**src/rtl/dispensador_billetes_pkg.sv**
```systemverilog
// Shared cajero definitions: denomination codes and values, withdrawal limit,
// mechanism acknowledge timeout and the dispenser state encoding.
package dispensador_billetes_pkg;

    localparam int NUM_DENOM   = 5;
    localparam int CANT_W      = 16;
    localparam int TIMEOUT_ACK = 1024;

    localparam logic [31:0] MAX_RETIRO = 32'd400000;

    localparam logic [2:0] COD_20000 = 3'd0;
    localparam logic [2:0] COD_10000 = 3'd1;
    localparam logic [2:0] COD_5000  = 3'd2;
    localparam logic [2:0] COD_2000  = 3'd3;
    localparam logic [2:0] COD_1000  = 3'd4;

    typedef enum logic [2:0] {
        ST_IDLE       = 3'd0,
        ST_VALIDAR    = 3'd1,
        ST_PLANEAR    = 3'd2,
        ST_DISPENSAR  = 3'd3,
        ST_ESPERA_ACK = 3'd4,
        ST_PAUSA      = 3'd5,
        ST_FIN        = 3'd6
    } estado_t;

    typedef logic [NUM_DENOM-1:0][CANT_W-1:0] cant_vec_t;

    function automatic logic [31:0] valor_denom(input logic [2:0] cod);
        case (cod)
            COD_20000: return 32'd20000;
            COD_10000: return 32'd10000;
            COD_5000:  return 32'd5000;
            COD_2000:  return 32'd2000;
            COD_1000:  return 32'd1000;
            default:   return 32'd0;
        endcase
    endfunction

endpackage

```
**src/rtl/dispensador_billetes_inventario.sv**
```systemverilog
// Five bill counters: overwritten by a load, decremented by one per delivered bill.
// A counter at zero never decrements, so it cannot wrap.
module inventario_billetes
    import dispensador_billetes_pkg::*;
(
    input  logic              clk,
    input  logic              reset,
    input  logic              carga_en,
    input  logic [2:0]        carga_denom,
    input  logic [CANT_W-1:0] carga_cant,
    input  logic              dec_en,
    input  logic [2:0]        dec_denom,
    output cant_vec_t         cant
);

    cant_vec_t cant_q, cant_d;

    // Codes 5..7 match no counter and are dropped here.
    always_comb begin
        cant_d = cant_q;
        for (int d = 0; d < NUM_DENOM; d++) begin
            if (carga_en && carga_denom == 3'(d)) begin
                cant_d[d] = carga_cant;
            end else if (dec_en && dec_denom == 3'(d) && cant_q[d] != '0) begin
                cant_d[d] = cant_q[d] - 16'd1;
            end
        end
    end

    always_ff @(posedge clk or posedge reset) begin
        if (reset) begin
            cant_q <= '0;
        end else begin
            cant_q <= cant_d;
        end
    end

    assign cant = cant_q;

endmodule

```
**src/rtl/dispensador_billetes.sv**
```systemverilog
// Bill dispenser: validates a requested amount, plans a greedy bill mix against
// the inventory, then hands bills to the mechanism one at a time with an ack timeout.
module dispensador_billetes
    import dispensador_billetes_pkg::*;
(
    input  logic              clk,
    input  logic              reset,
    input  logic              entregar_dinero,
    input  logic [31:0]       monto,
    input  logic              carga_stb,
    input  logic [2:0]        carga_denom,
    input  logic [CANT_W-1:0] carga_cant,
    input  logic              dispensa_ack,
    output logic              billete_stb,
    output logic [2:0]        billete_denom,
    output logic              ocupado,
    output logic              dispensado_ok,
    output logic              monto_invalido,
    output logic              sin_billetes,
    output logic              falla_mecanica,
    output logic [2:0]        estado_disp
);

    localparam logic [9:0] TIMER_CARGA = 10'(TIMEOUT_ACK - 1);
    localparam logic [2:0] ULTIMA      = 3'(NUM_DENOM - 1);

    estado_t     estado_q, estado_d;
    logic [31:0] resto_q, resto_d;
    cant_vec_t   plan_q, plan_d;
    logic [2:0]  idx_q, idx_d;
    logic [2:0]  denom_q, denom_d;
    logic [9:0]  timer_q, timer_d;
    logic        stb_q, stb_d;

    cant_vec_t   inv_cant;
    logic        monto_malo, puede_tomar, plan_fin, plan_pendiente;
    logic        ack_ok, timer_tc, carga_en, dec_en;
    logic [2:0]  sel_denom;

    inventario_billetes u_inv (
        .clk         (clk),
        .reset       (reset),
        .carga_en    (carga_en),
        .carga_denom (carga_denom),
        .carga_cant  (carga_cant),
        .dec_en      (dec_en),
        .dec_denom   (denom_q),
        .cant        (inv_cant)
    );

    assign monto_malo     = (resto_q == '0) || ((resto_q % 32'd1000) != '0) || (resto_q > MAX_RETIRO);
    assign puede_tomar    = (resto_q >= valor_denom(idx_q)) && (plan_q[idx_q] < inv_cant[idx_q]);
    assign plan_fin       = !puede_tomar && (idx_q == ULTIMA);
    assign plan_pendiente = |plan_q;
    assign ack_ok         = dispensa_ack && stb_q;
    assign timer_tc       = (timer_q == '0);
    assign carga_en       = (estado_q == ST_IDLE) && carga_stb && !entregar_dinero;
    assign dec_en         = (estado_q == ST_ESPERA_ACK) && ack_ok;

    always_comb begin
        sel_denom = '0;
        for (int d = NUM_DENOM - 1; d >= 0; d--) begin
            if (plan_q[d] != '0) sel_denom = 3'(d);
        end
    end

    always_ff @(posedge clk or posedge reset) begin
        if (reset) begin
            estado_q <= ST_IDLE;
        end else begin
            estado_q <= estado_d;
        end
    end

    always_comb begin
        estado_d = estado_q;
        case (estado_q)
            ST_IDLE:       if (entregar_dinero) estado_d = ST_VALIDAR;
            ST_VALIDAR:    estado_d = monto_malo ? ST_IDLE : ST_PLANEAR;
            ST_PLANEAR:    if (plan_fin) estado_d = (resto_q == '0) ? ST_DISPENSAR : ST_IDLE;
            ST_DISPENSAR:  estado_d = ST_ESPERA_ACK;
            ST_ESPERA_ACK: begin
                if (ack_ok)        estado_d = ST_PAUSA;
                else if (timer_tc) estado_d = ST_IDLE;
            end
            ST_PAUSA:      estado_d = plan_pendiente ? ST_DISPENSAR : ST_FIN;
            ST_FIN:        estado_d = ST_IDLE;
            default:       estado_d = ST_IDLE;
        endcase
    end

    always_comb begin
        ocupado        = (estado_q != ST_IDLE);
        monto_invalido = (estado_q == ST_VALIDAR) && monto_malo;
        sin_billetes   = (estado_q == ST_PLANEAR) && plan_fin && (resto_q != '0);
        falla_mecanica = (estado_q == ST_ESPERA_ACK) && !ack_ok && timer_tc;
        dispensado_ok  = (estado_q == ST_FIN);
        estado_disp    = estado_q;
        billete_stb    = stb_q;
        billete_denom  = denom_q;
    end

    always_comb begin
        resto_d = resto_q;
        plan_d  = plan_q;
        idx_d   = idx_q;
        denom_d = denom_q;
        timer_d = timer_q;
        case (estado_q)
            ST_IDLE: if (entregar_dinero) resto_d = monto;
            ST_VALIDAR: idx_d = '0;
            ST_PLANEAR: begin
                if (puede_tomar) begin
                    plan_d[idx_q] = plan_q[idx_q] + 16'd1;
                    resto_d       = resto_q - valor_denom(idx_q);
                end else if (idx_q != ULTIMA) begin
                    idx_d = idx_q + 3'd1;
                end else if (resto_q != '0) begin
                    plan_d = '0;
                end
            end
            ST_DISPENSAR: begin
                denom_d = sel_denom;
                timer_d = TIMER_CARGA;
            end
            ST_ESPERA_ACK: begin
                if (ack_ok) begin
                    plan_d[denom_q] = plan_q[denom_q] - 16'd1;
                end else if (timer_tc) begin
                    plan_d = '0;
                end else begin
                    timer_d = timer_q - 10'd1;
                end
            end
            default: ;
        endcase
    end

    // The strobe rises one cycle into ESPERA_ACK and falls on the accepted ack or timeout.
    assign stb_d = (estado_q == ST_ESPERA_ACK) && (estado_d == ST_ESPERA_ACK);

    always_ff @(posedge clk or posedge reset) begin
        if (reset) begin
            resto_q <= '0;
            plan_q  <= '0;
            idx_q   <= '0;
            denom_q <= '0;
            timer_q <= '0;
            stb_q   <= 1'b0;
        end else begin
            resto_q <= resto_d;
            plan_q  <= plan_d;
            idx_q   <= idx_d;
            denom_q <= denom_d;
            timer_q <= timer_d;
            stb_q   <= stb_d;
        end
    end

endmodule

```
**config.mk**
```make
export PLATFORM = asap7
export DESIGN_NAME = dispensador_billetes
export DESIGN_NICKNAME = d
export VERILOG_FILES = /design/src/rtl/dispensador_billetes_pkg.sv /design/src/rtl/dispensador_billetes_inventario.sv /design/src/rtl/dispensador_billetes.sv
export SDC_FILE = /design/constraint.sdc
export NUM_CORES = 1
export LEC_CHECK = 0
export BUFFER_PORTS_ARGS = -buffer_cell BUFx2_ASAP7_75t_R
export CAP_MARGIN = 40
export CORE_MARGIN = 1
export CORE_UTILIZATION = 35
export CORNER = BC
export DETAILED_ROUTE_END_ITERATION = 7
export GPL_ROUTABILITY_DRIVEN = 0
export HOLD_SLACK_MARGIN = 6.0
export PLACE_DENSITY_LB_ADDON = 0.12
export RECOVER_POWER = 100
export SYNTH_ARGS = -nofsm -noshare
export SYNTH_HDL_FRONTEND = slang
export SYNTH_HIERARCHICAL = 1
export SYNTH_MINIMUM_KEEP_SIZE = 0
export SYNTH_SLANG_ARGS = --single-unit
export TNS_END_PERCENT = 50
```
**constraint.sdc**
```tcl
# times in ps, capacitances in fF
create_clock -name clk -period 5160 [get_ports clk]
set_input_delay 258 -clock clk [delete_from_list [all_inputs] [get_ports clk]]
set_output_delay 258 -clock clk [all_outputs]
set_load 1 [all_outputs]
```
# == Yosys cells after proc, flatten, opt, wreduce, memory -nomap -nowiden ==
# Index checks and enable logic that the tools add are counted.
# classes
eq_ne,29
div,1
magnitude_cmp,7
reduce_logical,67
n_mux,53
addsub,10
# op_table
operator,n
$mux W80,5
$mux W16,15
$bwmux W80,2
$pmux W80 S2,1
$reduce_bool A16 Y1,10
$bmux W16 S3,3
$mux W32,4
$demux W16 S3,2
$sub A16 B1 Y16 const B,6
$reduce_or A80 Y1,1
$pmux W15 S5,1
$pmux W32 S2,1
$reduce_bool A32 Y1,2
$mux W3,12
$ge A32 B32 Y1,1
$gt A32 B19 Y1 const B,1
$logic_not A32 Y1,1
$mod A32 B10 Y32 const B,1
$sub A32 B32 Y32,1
$logic_and A1 B1 Y1,29
$eq A3 B2 Y1 const B,8
$eq A3 B3 Y1 const B,7
$mux W10,2
$pmux W10 S2,1
22 further kinds,50
# totals
input_bits,56
wordCells,183
regBits,212
out_inout_bits,12

# == Logic depth before layout (Yosys ltp) ==
# Gate-level depths: netlist of the first run.
# logic_depth
ltp_word,10
mapped_depth,76
mapped_depth_nobuf,60

# == Modules after synthesis ==
# The synthesis of the first run kept the hierarchy.
# by_module_without_submodules
mod,area_each_um2,seq_area_each_um2,n_inst,cells_per_inst
dispensador_billetes,271.640,50.039,1,2251
inventario_billetes,83.164,30.326,1,625

# == Worst setup path before layout of the first run ==
# No wires, ideal clock.
# synth_timing
kind,flip-flop to output port
from,register resto_q[29]
to,output port monto_invalido
path_buffers,12
path_stages_with_launch,73
t_required_ps,4902.0
path_slack_ps,3249.5
arrival_ps,1652.5
cell_sequence,DFFASRHQNx1 -> BUFx6f -> OR4x2 -> BUFx6f -> OR4x1 -> NAND2x1 -> OA21x2 -> OA31x2 -> OA31x2 -> AND4x1 -> BUFx6f -> AO211x2 -> NAND2x1 -> AND3x2 -> OR2x2 -> BUFx4f -> OR4x1 -> BUFx6f -> [37 not listed] -> AO221x1 -> BUFx6f -> AOI21x1 -> AO32x1 -> AO21x2 -> AO31x2 -> AOI221x1 -> AOI21x1 -> AO21x1 -> BUFx6f -> AO211x2 -> AO21x2 -> OA21x2 -> AO21x1 -> AND4x1 -> AO21x1 -> AO22x2 -> AOI21x1
# synth_via
elab_chain_cells,5
word_cells_on_any_way,7
classes_between,div (1); order compare (1); reduce/logical (5)
# synth_lines
element,line,text
from (decl),dispensador_billetes.sv:28,"logic [31:0] resto_q, resto_d;"
from (signal assigned),dispensador_billetes.sv:151,resto_q <= resto_d;
$mod A32 B10 Y32,dispensador_billetes.sv:51,assign monto_malo = (resto_q == '0) || ((resto_q % 32'd1000) != '0) || (resto_q > MAX_RETIRO);
$reduce_bool A32 Y1,dispensador_billetes.sv:51,
$logic_or A1 B1 Y1,dispensador_billetes.sv:51,
$logic_or A1 B1 Y1 *,dispensador_billetes.sv:51,
$logic_and A1 B1 Y1 *,dispensador_billetes.sv:94,monto_invalido = (estado_q == ST_VALIDAR) && monto_malo;
to (decl),dispensador_billetes.sv:18,"output logic monto_invalido,"
# Every way passes the cells marked *; elsewhere a longest branch is shown, timed or not.

# == Final worst setup path of the first run ==
# layout_timing
from,register resto_q[28]
to,output port monto_invalido
# The elaborated chain is that of the path after synthesis.

==> results.cfg, run 1 <==
[status]
status = finished, final reports clean

[layout]
final_nets = 3072
drive_gt1_share_pct = 30.5
stdcell_count = 3315
syn2layout_area_growth_pct = 4.52
antennaDiodeCount = 0

[timing]
slew-limit-headroom_pct = 14.1
clock-skew-final_ps = 8.10
maxSlewViolCount = 0
setup_tns_ps = 0
rsz0062_at_grt = false
hold_slack_ps = 38.6
setup_viol = 0
hold_viol = 0
clock.fmax_mhz = 444
period_needed_ps = 2253
tightest_slew_ps = 275
period_share_pct = 43.7

[floorplanning]
dieArea_sq_um = 1150
core_area_sq_um = 1000
rows = 117
io-pin-count = 68
die_w_um = 33.8
die_h_um = 33.8
start_util_pct = 35.3

[clock_tree]
root_buffer = BUFx8
cts_setup_buffers = 0
cts_sinks = 212
clkLatencyLatePin_ps = 67
clockBufferDepth = 3
h-tree-depth = 1
ctsResizeCount = 0
cts_tree = done
clk_pin_slew_ps = 14
numCtsBuffers = 15
holdBufCountCts = 0

[logic_synthesis]
synth_ff_type = DFFASRHQNx1
synthDistinctLibCells = 55
ys_ff_latch = 212
syn_area_per_cell_sq_um = 0.123
ys_seq_area_share_pct = 22.7
syn-cell-area_sq_um = 355
synth_warnings = 33
syn_inst = 2876
ys_async_sr_fraction_pct = 100

[worst_setup_path]
crit_top_cell = OR4x1
arrival_ps = 1995
required_ps = 4902
slowest_delay_ps = 71
critPathSlowestCell = DFFASRHQNx1
cp-start-kind = flip-flop
cp-end-kind = output port
timing_worst_setup_path_type = flip-flop to output port
worstPathMaxFanout = 18

[drt]
drt-total-wl_mm = 10.0
drc = 0
dr.first_iter.drc_count = 707
wl_m3_mm = 5.16
dr.pass1.iters = 6
wirelength_m2_mm = 4.02
viasPerCell = 8.77
postRouteAntennaNets = 0
wl_m4_um = 705
wl_per_cell_um = 3.02
top_layer = M5
num_vias = 29100

[global_route]
grt_max_degree = 106
groute.usage.overall_pct = 10.0
globalRouteOverflowTotal = 0
first_global_vias = 25300
grt_pass1_wl_mm = 14.8

[run]
cap_violations = 0

[place]
placed_cells = 3290
dp_hpwl_mm = 7.20
port_buffers = 67

[hold_path]
hold_class = flip-flop to flip-flop
## worst paths after layout
check	start	to	slack, ps	cells after the start
worst max-delay path	resto_q[28]$_DFFE_PP0P_	monto_invalido	2907	61
worst min-delay path	timer_q[9]$_DFFE_PP0P_	timer_q[9]$_DFFE_PP0P_	39	1
worst max register to register	resto_q[28]$_DFFE_PP0P_	estado_disp[1]$_DFF_PP0_	3223	60
worst min register to register	timer_q[9]$_DFFE_PP0P_	timer_q[9]$_DFFE_PP0P_	39	1
max in group asynchronous	reset	plan_q[71]$_DFFE_PP0P_	4667	4
min in group asynchronous	reset	resto_q[23]$_DFFE_PP0P_	241	2
## metal layers
layer / vias up / GRT usage (%)
M6: 0 / 0
M5: 0 / 1.00
M4: 106 / 1.21
M3: 1550 / 21.7
M2: 16800 / 24.5
M7: - / 0
M1: 10600 / -
## cells in the final DEF (no fill, tap or decap), types with 16 or more instances in the layout
cell type	netlist	final
OA211x2	136	136
XNOR2x2	141	141
MAJx2	40	40
AND2x2	213	213
AND5x1	31	31
AO221x1	93	93
NAND2x1	177	177
BUFx2	155	83
INVx1	313	313
TIEHIx1	2	212
OA21x2	80	80
AOI211x1	30	30
AND3x1	138	138
OR4x1	41	42
OR2x2	53	53
AO211x2	23	23
OR3x1	82	81
NOR3x1	18	18
AO32x1	34	34
AOI22x1	16	16
AO22x1	33	33
XOR2x2	21	21
DFFASRHQNx1	212	212
AOI21x1	153	153
NOR2x1	70	70
AO21x1	218	219
NAND3x1	22	22
AND4x1	99	99
OAI21x1	74	74
OA22x2	19	19
## area by class of cell
class,count,area [sq um]
Timing Repair Buffer,90,6.98
Inverter,313,13.7
Tap cell,293,8.54
Tie cell,212,9.27
Fill cell,5126,634
Multi-Input combinational cell,2171,246
Clock buffer,18,4.75
Sequential cell,212,80.4
Clock inverter,6,0.773
## flip-flops by register name (all words and copies together), names as in the netlist
signal         cells
idx_q              3
plan_q            80
u_inv/cant        80
resto_q           32
billete_denom      3
estado_disp        3
timer_q           10
billete_stb        1
## stage by stage
step           utilization [%]  worst slack [ps]  instance area (sq um)
3_5_place_dp              36.5              3016                    367
2_1_floorplan                -              3249                    364
6_report                  36.9              2907                    371
5_1_grt                   36.9              2848                    371
4_1_cts                   37.0              2938                    372
3_3_place_gp              36.3              3041                    365
## cells in the mapped netlist, types with 4 or more instances
cell type	instances	area share (%)
AND2x2	213	5.3
AND3x1	138	3.4
AND4x1	99	2.8
AND4x2	4	0.13
AND5x1	31	1.0
AO211x2	23	1.5
AO21x1	218	5.4
AO21x2	8	0.23
AO221x1	93	3.8
AO22x1	33	1.2
AO31x2	12	0.79
AO32x1	34	1.1
AOI211x1	30	1.5
AOI21x1	153	5.0
AOI221x1	9	0.52
AOI22x1	16	0.66
BUFx2	155	3.2
BUFx3	7	0.17
BUFx6f	14	0.58
DFFASRHQNx1	212	23
INVx1	313	3.9
MAJx2	40	1.5
NAND2x1	177	4.4
NAND3x1	22	0.99
NOR2x1	70	1.7
NOR3x1	18	0.81
OA211x2	136	4.5
OA21x2	80	2.3
OA222x2	8	0.39
OA22x2	19	0.78
OA31x2	15	0.92
OA33x2	15	0.62
OAI21x1	74	2.4
OAI22x1	10	0.41
OR2x2	53	1.3
OR3x1	82	2.0
OR4x1	41	1.2
OR5x1	12	0.39
XNOR2x2	141	6.4
XOR2x2	21	0.95
## cell families after synthesis
kind of cell	share of synthesized area [%]
compound gates	34.5
flops	22.7
fa+ha+maj	1.54
buf+inv	7.86
xor+xnor	7.42
other cells	0.0247
simple gates	26.0
## worst max-delay path, delay by kind of cell (launching register included)
family | cells | cell delay, ps
simple gates | 20 | 663
xor+xnor | 3 | 93
buf+inv | 1 | 14
flops | 1 | 71
compound gates | 37 | 1052
Power of run 1 is not shown: default switching activity piles up to over one toggle a cycle in this logic, so the estimate is an artifact.
==> run 2, diff against run 1 <==
clock period = 2320 ps   (was 5160 ps; I/O delays follow)
==> run 2 against run 1 <==
  * Sequential share of layout area barely moved
  * Count of clock-buffer cells in the layout did not move
  * Critical path depth did not move
  * Die area did not move
  * Via count rose by 0.53%
  * Non-clock buffer count did not move
  * Utilization barely moved
  * Flip-flop and latch count did not move
  * Global-route usage barely moved
  * Wire length rose by 0.17%
  * Worst setup slack got worse by 2700 ps
  * Register-to-register slack got worse by 2800 ps
  * Critical path type unchanged
==> results.cfg, run 2 (synthesis results as in run 1) <==
[drt]
dr.pass1.iters = 4
dr.first_iter.drc_count = 739
viasPerCell = 8.82
wl_per_cell_um = 3.02
postRouteAntennaNets = 0
drc = 0
drt-total-wl_mm = 10.0
num_vias = 29200

[worst_setup_path]
r2r-start = resto_q[28]$_DFFE_PP0P_
cp-end-kind = output port
timing_worst_setup_path_type = flip-flop to output port
reg2reg_to = estado_disp[1]$_DFF_PP0_
reg2reg_slack_ps = 388
required_ps = 2204
critPathSlowestCell = DFFASRHQNx1
cp-start-kind = flip-flop
arrival_ps = 1992
worstPathMaxFanout = 18
crit_buf_inv = 1
critPathTopFamily = compound AO/OA/AOI/OAI gates
slowest_delay_ps = 71
rr_worst_depth = 60

[floorplanning]
rows = 117
die_w_um = 33.8
die_h_um = 33.8
core_area_sq_um = 1000
io-pin-count = 68
start_util_pct = 35.3
dieArea_sq_um = 1150

[place]
placed_cell_area_sq_um = 367
dp_hpwl_mm = 7.19
dp_slack_ps = 318
port_buffers = 67

[clock_tree]
clkLatencyLatePin_ps = 68
clk_pin_slew_ps = 14
h-tree-depth = 1
cts_sinks = 212
cts_setup_buffers = 0
holdBufCountCts = 0
ctsResizeCount = 0
numCtsBuffers = 15
clockBufferDepth = 3
cts_tree = done
root_buffer = BUFx8

[status]
status = finished, final reports clean

[timing]
setup_slack_ps = 212
period_share_pct = 90.8
clock-skew-final_ps = 7.44
slew-limit-headroom_pct = 13.1
period_needed_ps = 2108
hold_viol = 0
rsz0062_at_grt = false
setup_tns_ps = 0
setup_viol = 0
maxSlewViolCount = 0
clock.fmax_mhz = 474
tightest_slew_ps = 278

[global_route]
first_global_vias = 25300
globalRouteOverflowTotal = 0
grt_pass1_wl_mm = 14.8
groute.usage.overall_pct = 10.0
grt_max_degree = 106

[hold_path]
worst_hold_startpoint = timer_q[9]$_DFFE_PP0P_
hold_class = flip-flop to flip-flop
worstHoldPathCells = 1
min_to = timer_q[9]$_DFFE_PP0P_

[layout]
final_nets = 3072
antennaDiodeCount = 0
layout_common_cells = INVx1, AO21x1, AND2x2
drive_gt1_share_pct = 30.5
syn2layout_area_growth_pct = 4.60
stdcell_area_sq_um = 371
fill_cells = 5100
layout_commonest_cell = INVx1

[run]
cap_violations = 0
==> run 2: changes by cell type in the layout (fill, tap and decap cells not counted) <==
cell	delta
INVx4	+3
BUFx12	+2
INVx3	-2
BUFx2	-1
BUFx3	-1
CKINVDCx6p67	-1
CKINVDCx8	+1
INVx5	-1
==> run 2: how the worst max path moves through the flow <==
stage | from | endpoint | slack (ps) | cells after the start
after floorplan | resto_q[29]$_DFFE_PP0P_ | monto_invalido | 551 | 72
after global placement | resto_q[28]$_DFFE_PP0P_ | monto_invalido | 343 | 61
after detailed placement | resto_q[28]$_DFFE_PP0P_ | monto_invalido | 318 | 61
after CTS | resto_q[28]$_DFFE_PP0P_ | monto_invalido | 238 | 61
after global routing | resto_q[28]$_DFFE_PP0P_ | monto_invalido | 149 | 61
final | resto_q[28]$_DFFE_PP0P_ | monto_invalido | 212 | 61
==> run 2: layout make-up <==
| type | instances | area, sq um | share of cell area [%] |
|---|---|---|---|
| clock buffer | 18 | 5.07 | 1.37 |
| clock inverter | 6 | 0.758 | 0.204 |
| inverter | 313 | 13.7 | 3.69 |
| multi-input combinational | 2171 | 246 | 66.4 |
| sequential | 212 | 80.4 | 21.7 |
| tap | 293 | 8.54 | 2.30 |
| tie | 212 | 9.27 | 2.50 |
| timing repair buffer | 90 | 6.97 | 1.88 |
==> run 2: routing by layer <==
layer	track usage [%]	wire length, um	up-vias
M1	-	-	10600
M2	24.3	4030	16900
M3	21.5	5120	1648
M4	1.33	695	128
M5	1.24	177	3
M6	0	3	0
M7	0	0	-
==> run 2: per-stage QoR <==
stage	utilization (%)	hold slack, ps	std cells
floorplan	-	36.8	3086
global placement	36.3	38.2	3282
detailed placement	36.5	38.7	3290
CTS	37.1	38.9	3314
global route	36.9	40.3	3315
finish	36.9	38.7	3315
Power of run 2 is left out for the same reason.
==> run 3, diff against run 2 <==
BUFFER_PORTS_ARGS = -buffer_cell BUFx4_ASAP7_75t_R   (was -buffer_cell BUFx2_ASAP7_75t_R)
CORE_ASPECT_RATIO = 1.4   (was default)
==> run 3 against run 2 <==
  * The flow now finishes with violations (slew limit)
  * Clock skew grew 0.90 ps
  * Non-clock buffer count decreased by 1
  * Cell count up 1.6%
==> results.cfg, run 3 (synthesis results as in run 1) <==
[worst_setup_path]
r2r-start = resto_q[28]$_DFFE_PP0P_
cp-start-kind = flip-flop
critPathSlowestCell = DFFASRHQNx1
arrival_ps = 2012
cp-end-kind = output port
crit_path_start = resto_q[28]$_DFFE_PP0P_
crit_top_cell = OR4x1
required_ps = 2204
worstPathMaxFanout = 18
slowest_delay_ps = 73
timing_worst_setup_path_type = flip-flop to output port

[floorplanning]
rows = 139
core_area_sq_um = 1010
die_w_um = 28.9
dieArea_sq_um = 1150
io-pin-count = 68
start_util_pct = 35.2
die_h_um = 39.7

[layout]
fill_cells = 5082
final-seq-area_sq_um = 80.4
final_nets = 3070
stdcell_area_sq_um = 375
multiInputGateArea_sq_um = 246
layout_common_cells = INVx1, AO21x1, AND2x2
drive_gt1_share_pct = 30.4
antennaDiodeCount = 0
syn2layout_area_growth_pct = 5.73
layout_commonest_cell = INVx1

[run]
cap_violations = 0

[place]
dp_hpwl_mm = 7.57
port_buffers = 67
placed_cell_area_sq_um = 371

[drt]
wirelength_m2_mm = 3.63
wl_m3_mm = 5.87
postRouteAntennaNets = 0
wl_m4_um = 583
dr.first_iter.drc_count = 716
viasPerCell = 8.58
dr.pass1.iters = 5
num_vias = 28900
drt-total-wl_mm = 10.3
wl_per_cell_um = 3.06
drc = 0

[clock_tree]
numCtsBuffers = 14
h-tree-depth = 1
cts_sinks = 212
cts_setup_buffers = 0
clockBufferDepth = 3
root_buffer = BUFx8
ctsResizeCount = 0
holdBufCountCts = 0
cts_tree = done
clkLatencyLatePin_ps = 69
clk_pin_slew_ps = 19

[timing]
slew-limit-headroom_pct = -43.4
setup_viol = 0
tightest_slew_ps = 459
rsz0062_at_grt = false
clock.fmax_mhz = 470
hold_slack_ps = 39.7
period_share_pct = 91.7
maxSlewViolCount = 80
setup_tns_ps = 0
hold_viol = 0
period_needed_ps = 2128
clock-skew-final_ps = 8.34

[global_route]
groute.usage.overall_pct = 10.4
globalRouteOverflowTotal = 0
first_global_vias = 25600
grt_pass1_wl_mm = 15.1
grt_max_degree = 89

[status]
status = complete, but fails checks
violations = slew limit

[hold_path]
hold_class = flip-flop to flip-flop
worst_hold_startpoint = timer_q[9]$_DFFE_PP0P_
## run 3: changes by cell type in the layout (fill, tap and decap cells not counted), moves of 2 or more
| cell | delta |
|---|---|
| BUFx2 | -66 |
| CKINVDCx5p33 | +3 |
| INVx4 | -2 |
| BUFx4 | +67 |
## run 3: area by class of cell
class	instances	share of cell area, %
tap	348	2.71
sequential	212	21.4
clock buffer	19	1.37
inverter	313	3.65
multi-input combinational	2171	65.7
clock inverter	5	0.299
tie	212	2.47
timing repair buffer	89	2.39
## run 3: per-layer routing
metal / vias up / global-route usage (%) / share of wire, %
M7: - / 0 / 0
M6: 0 / 0 / 0
M5: 0 / 1.71 / 2.3
M4: 151 / 0.747 / 5.6
M3: 1440 / 25.0 / 57
M2: 16700 / 22.1 / 35
M1: 10600 / - / -
## run 3: worst paths after layout
check | to | slack [ps] | cells after the start
setup / recovery | monto_invalido | 192 | 61
hold / removal | timer_q[9]$_DFFE_PP0P_ | 40 | 1
setup reg to reg | estado_disp[1]$_DFF_PP0_ | 379 | 60
hold reg to reg | timer_q[9]$_DFFE_PP0P_ | 40 | 1
max in group asynchronous | plan_q[13]$_DFFE_PP0P_ | 2052 | 4
min in group asynchronous | resto_q[9]$_DFFE_PP0P_ | 103 | 2
## run 3: per-stage QoR
stage                     utilization, %  setup WS (ps)  std cells
after floorplan                        -            551       3086
after global placement              36.5            322       3334
after detailed placement            36.8            300       3345
after CTS                           37.4            220       3369
after global routing                37.2            130       3369
final                               37.2            192       3369
## run 3: critical path, delay by kind of cell (launching register included)
kind / cells / cell delay, ps
AOI/OAI and AO/OA: 36 / 1043
and+or+nand+nor: 21 / 677
xor gates and xnor gates: 3 / 92
DFF: 1 / 73
buffers and inverters: 1 / 20
Power of run 3 is left out for the same reason.
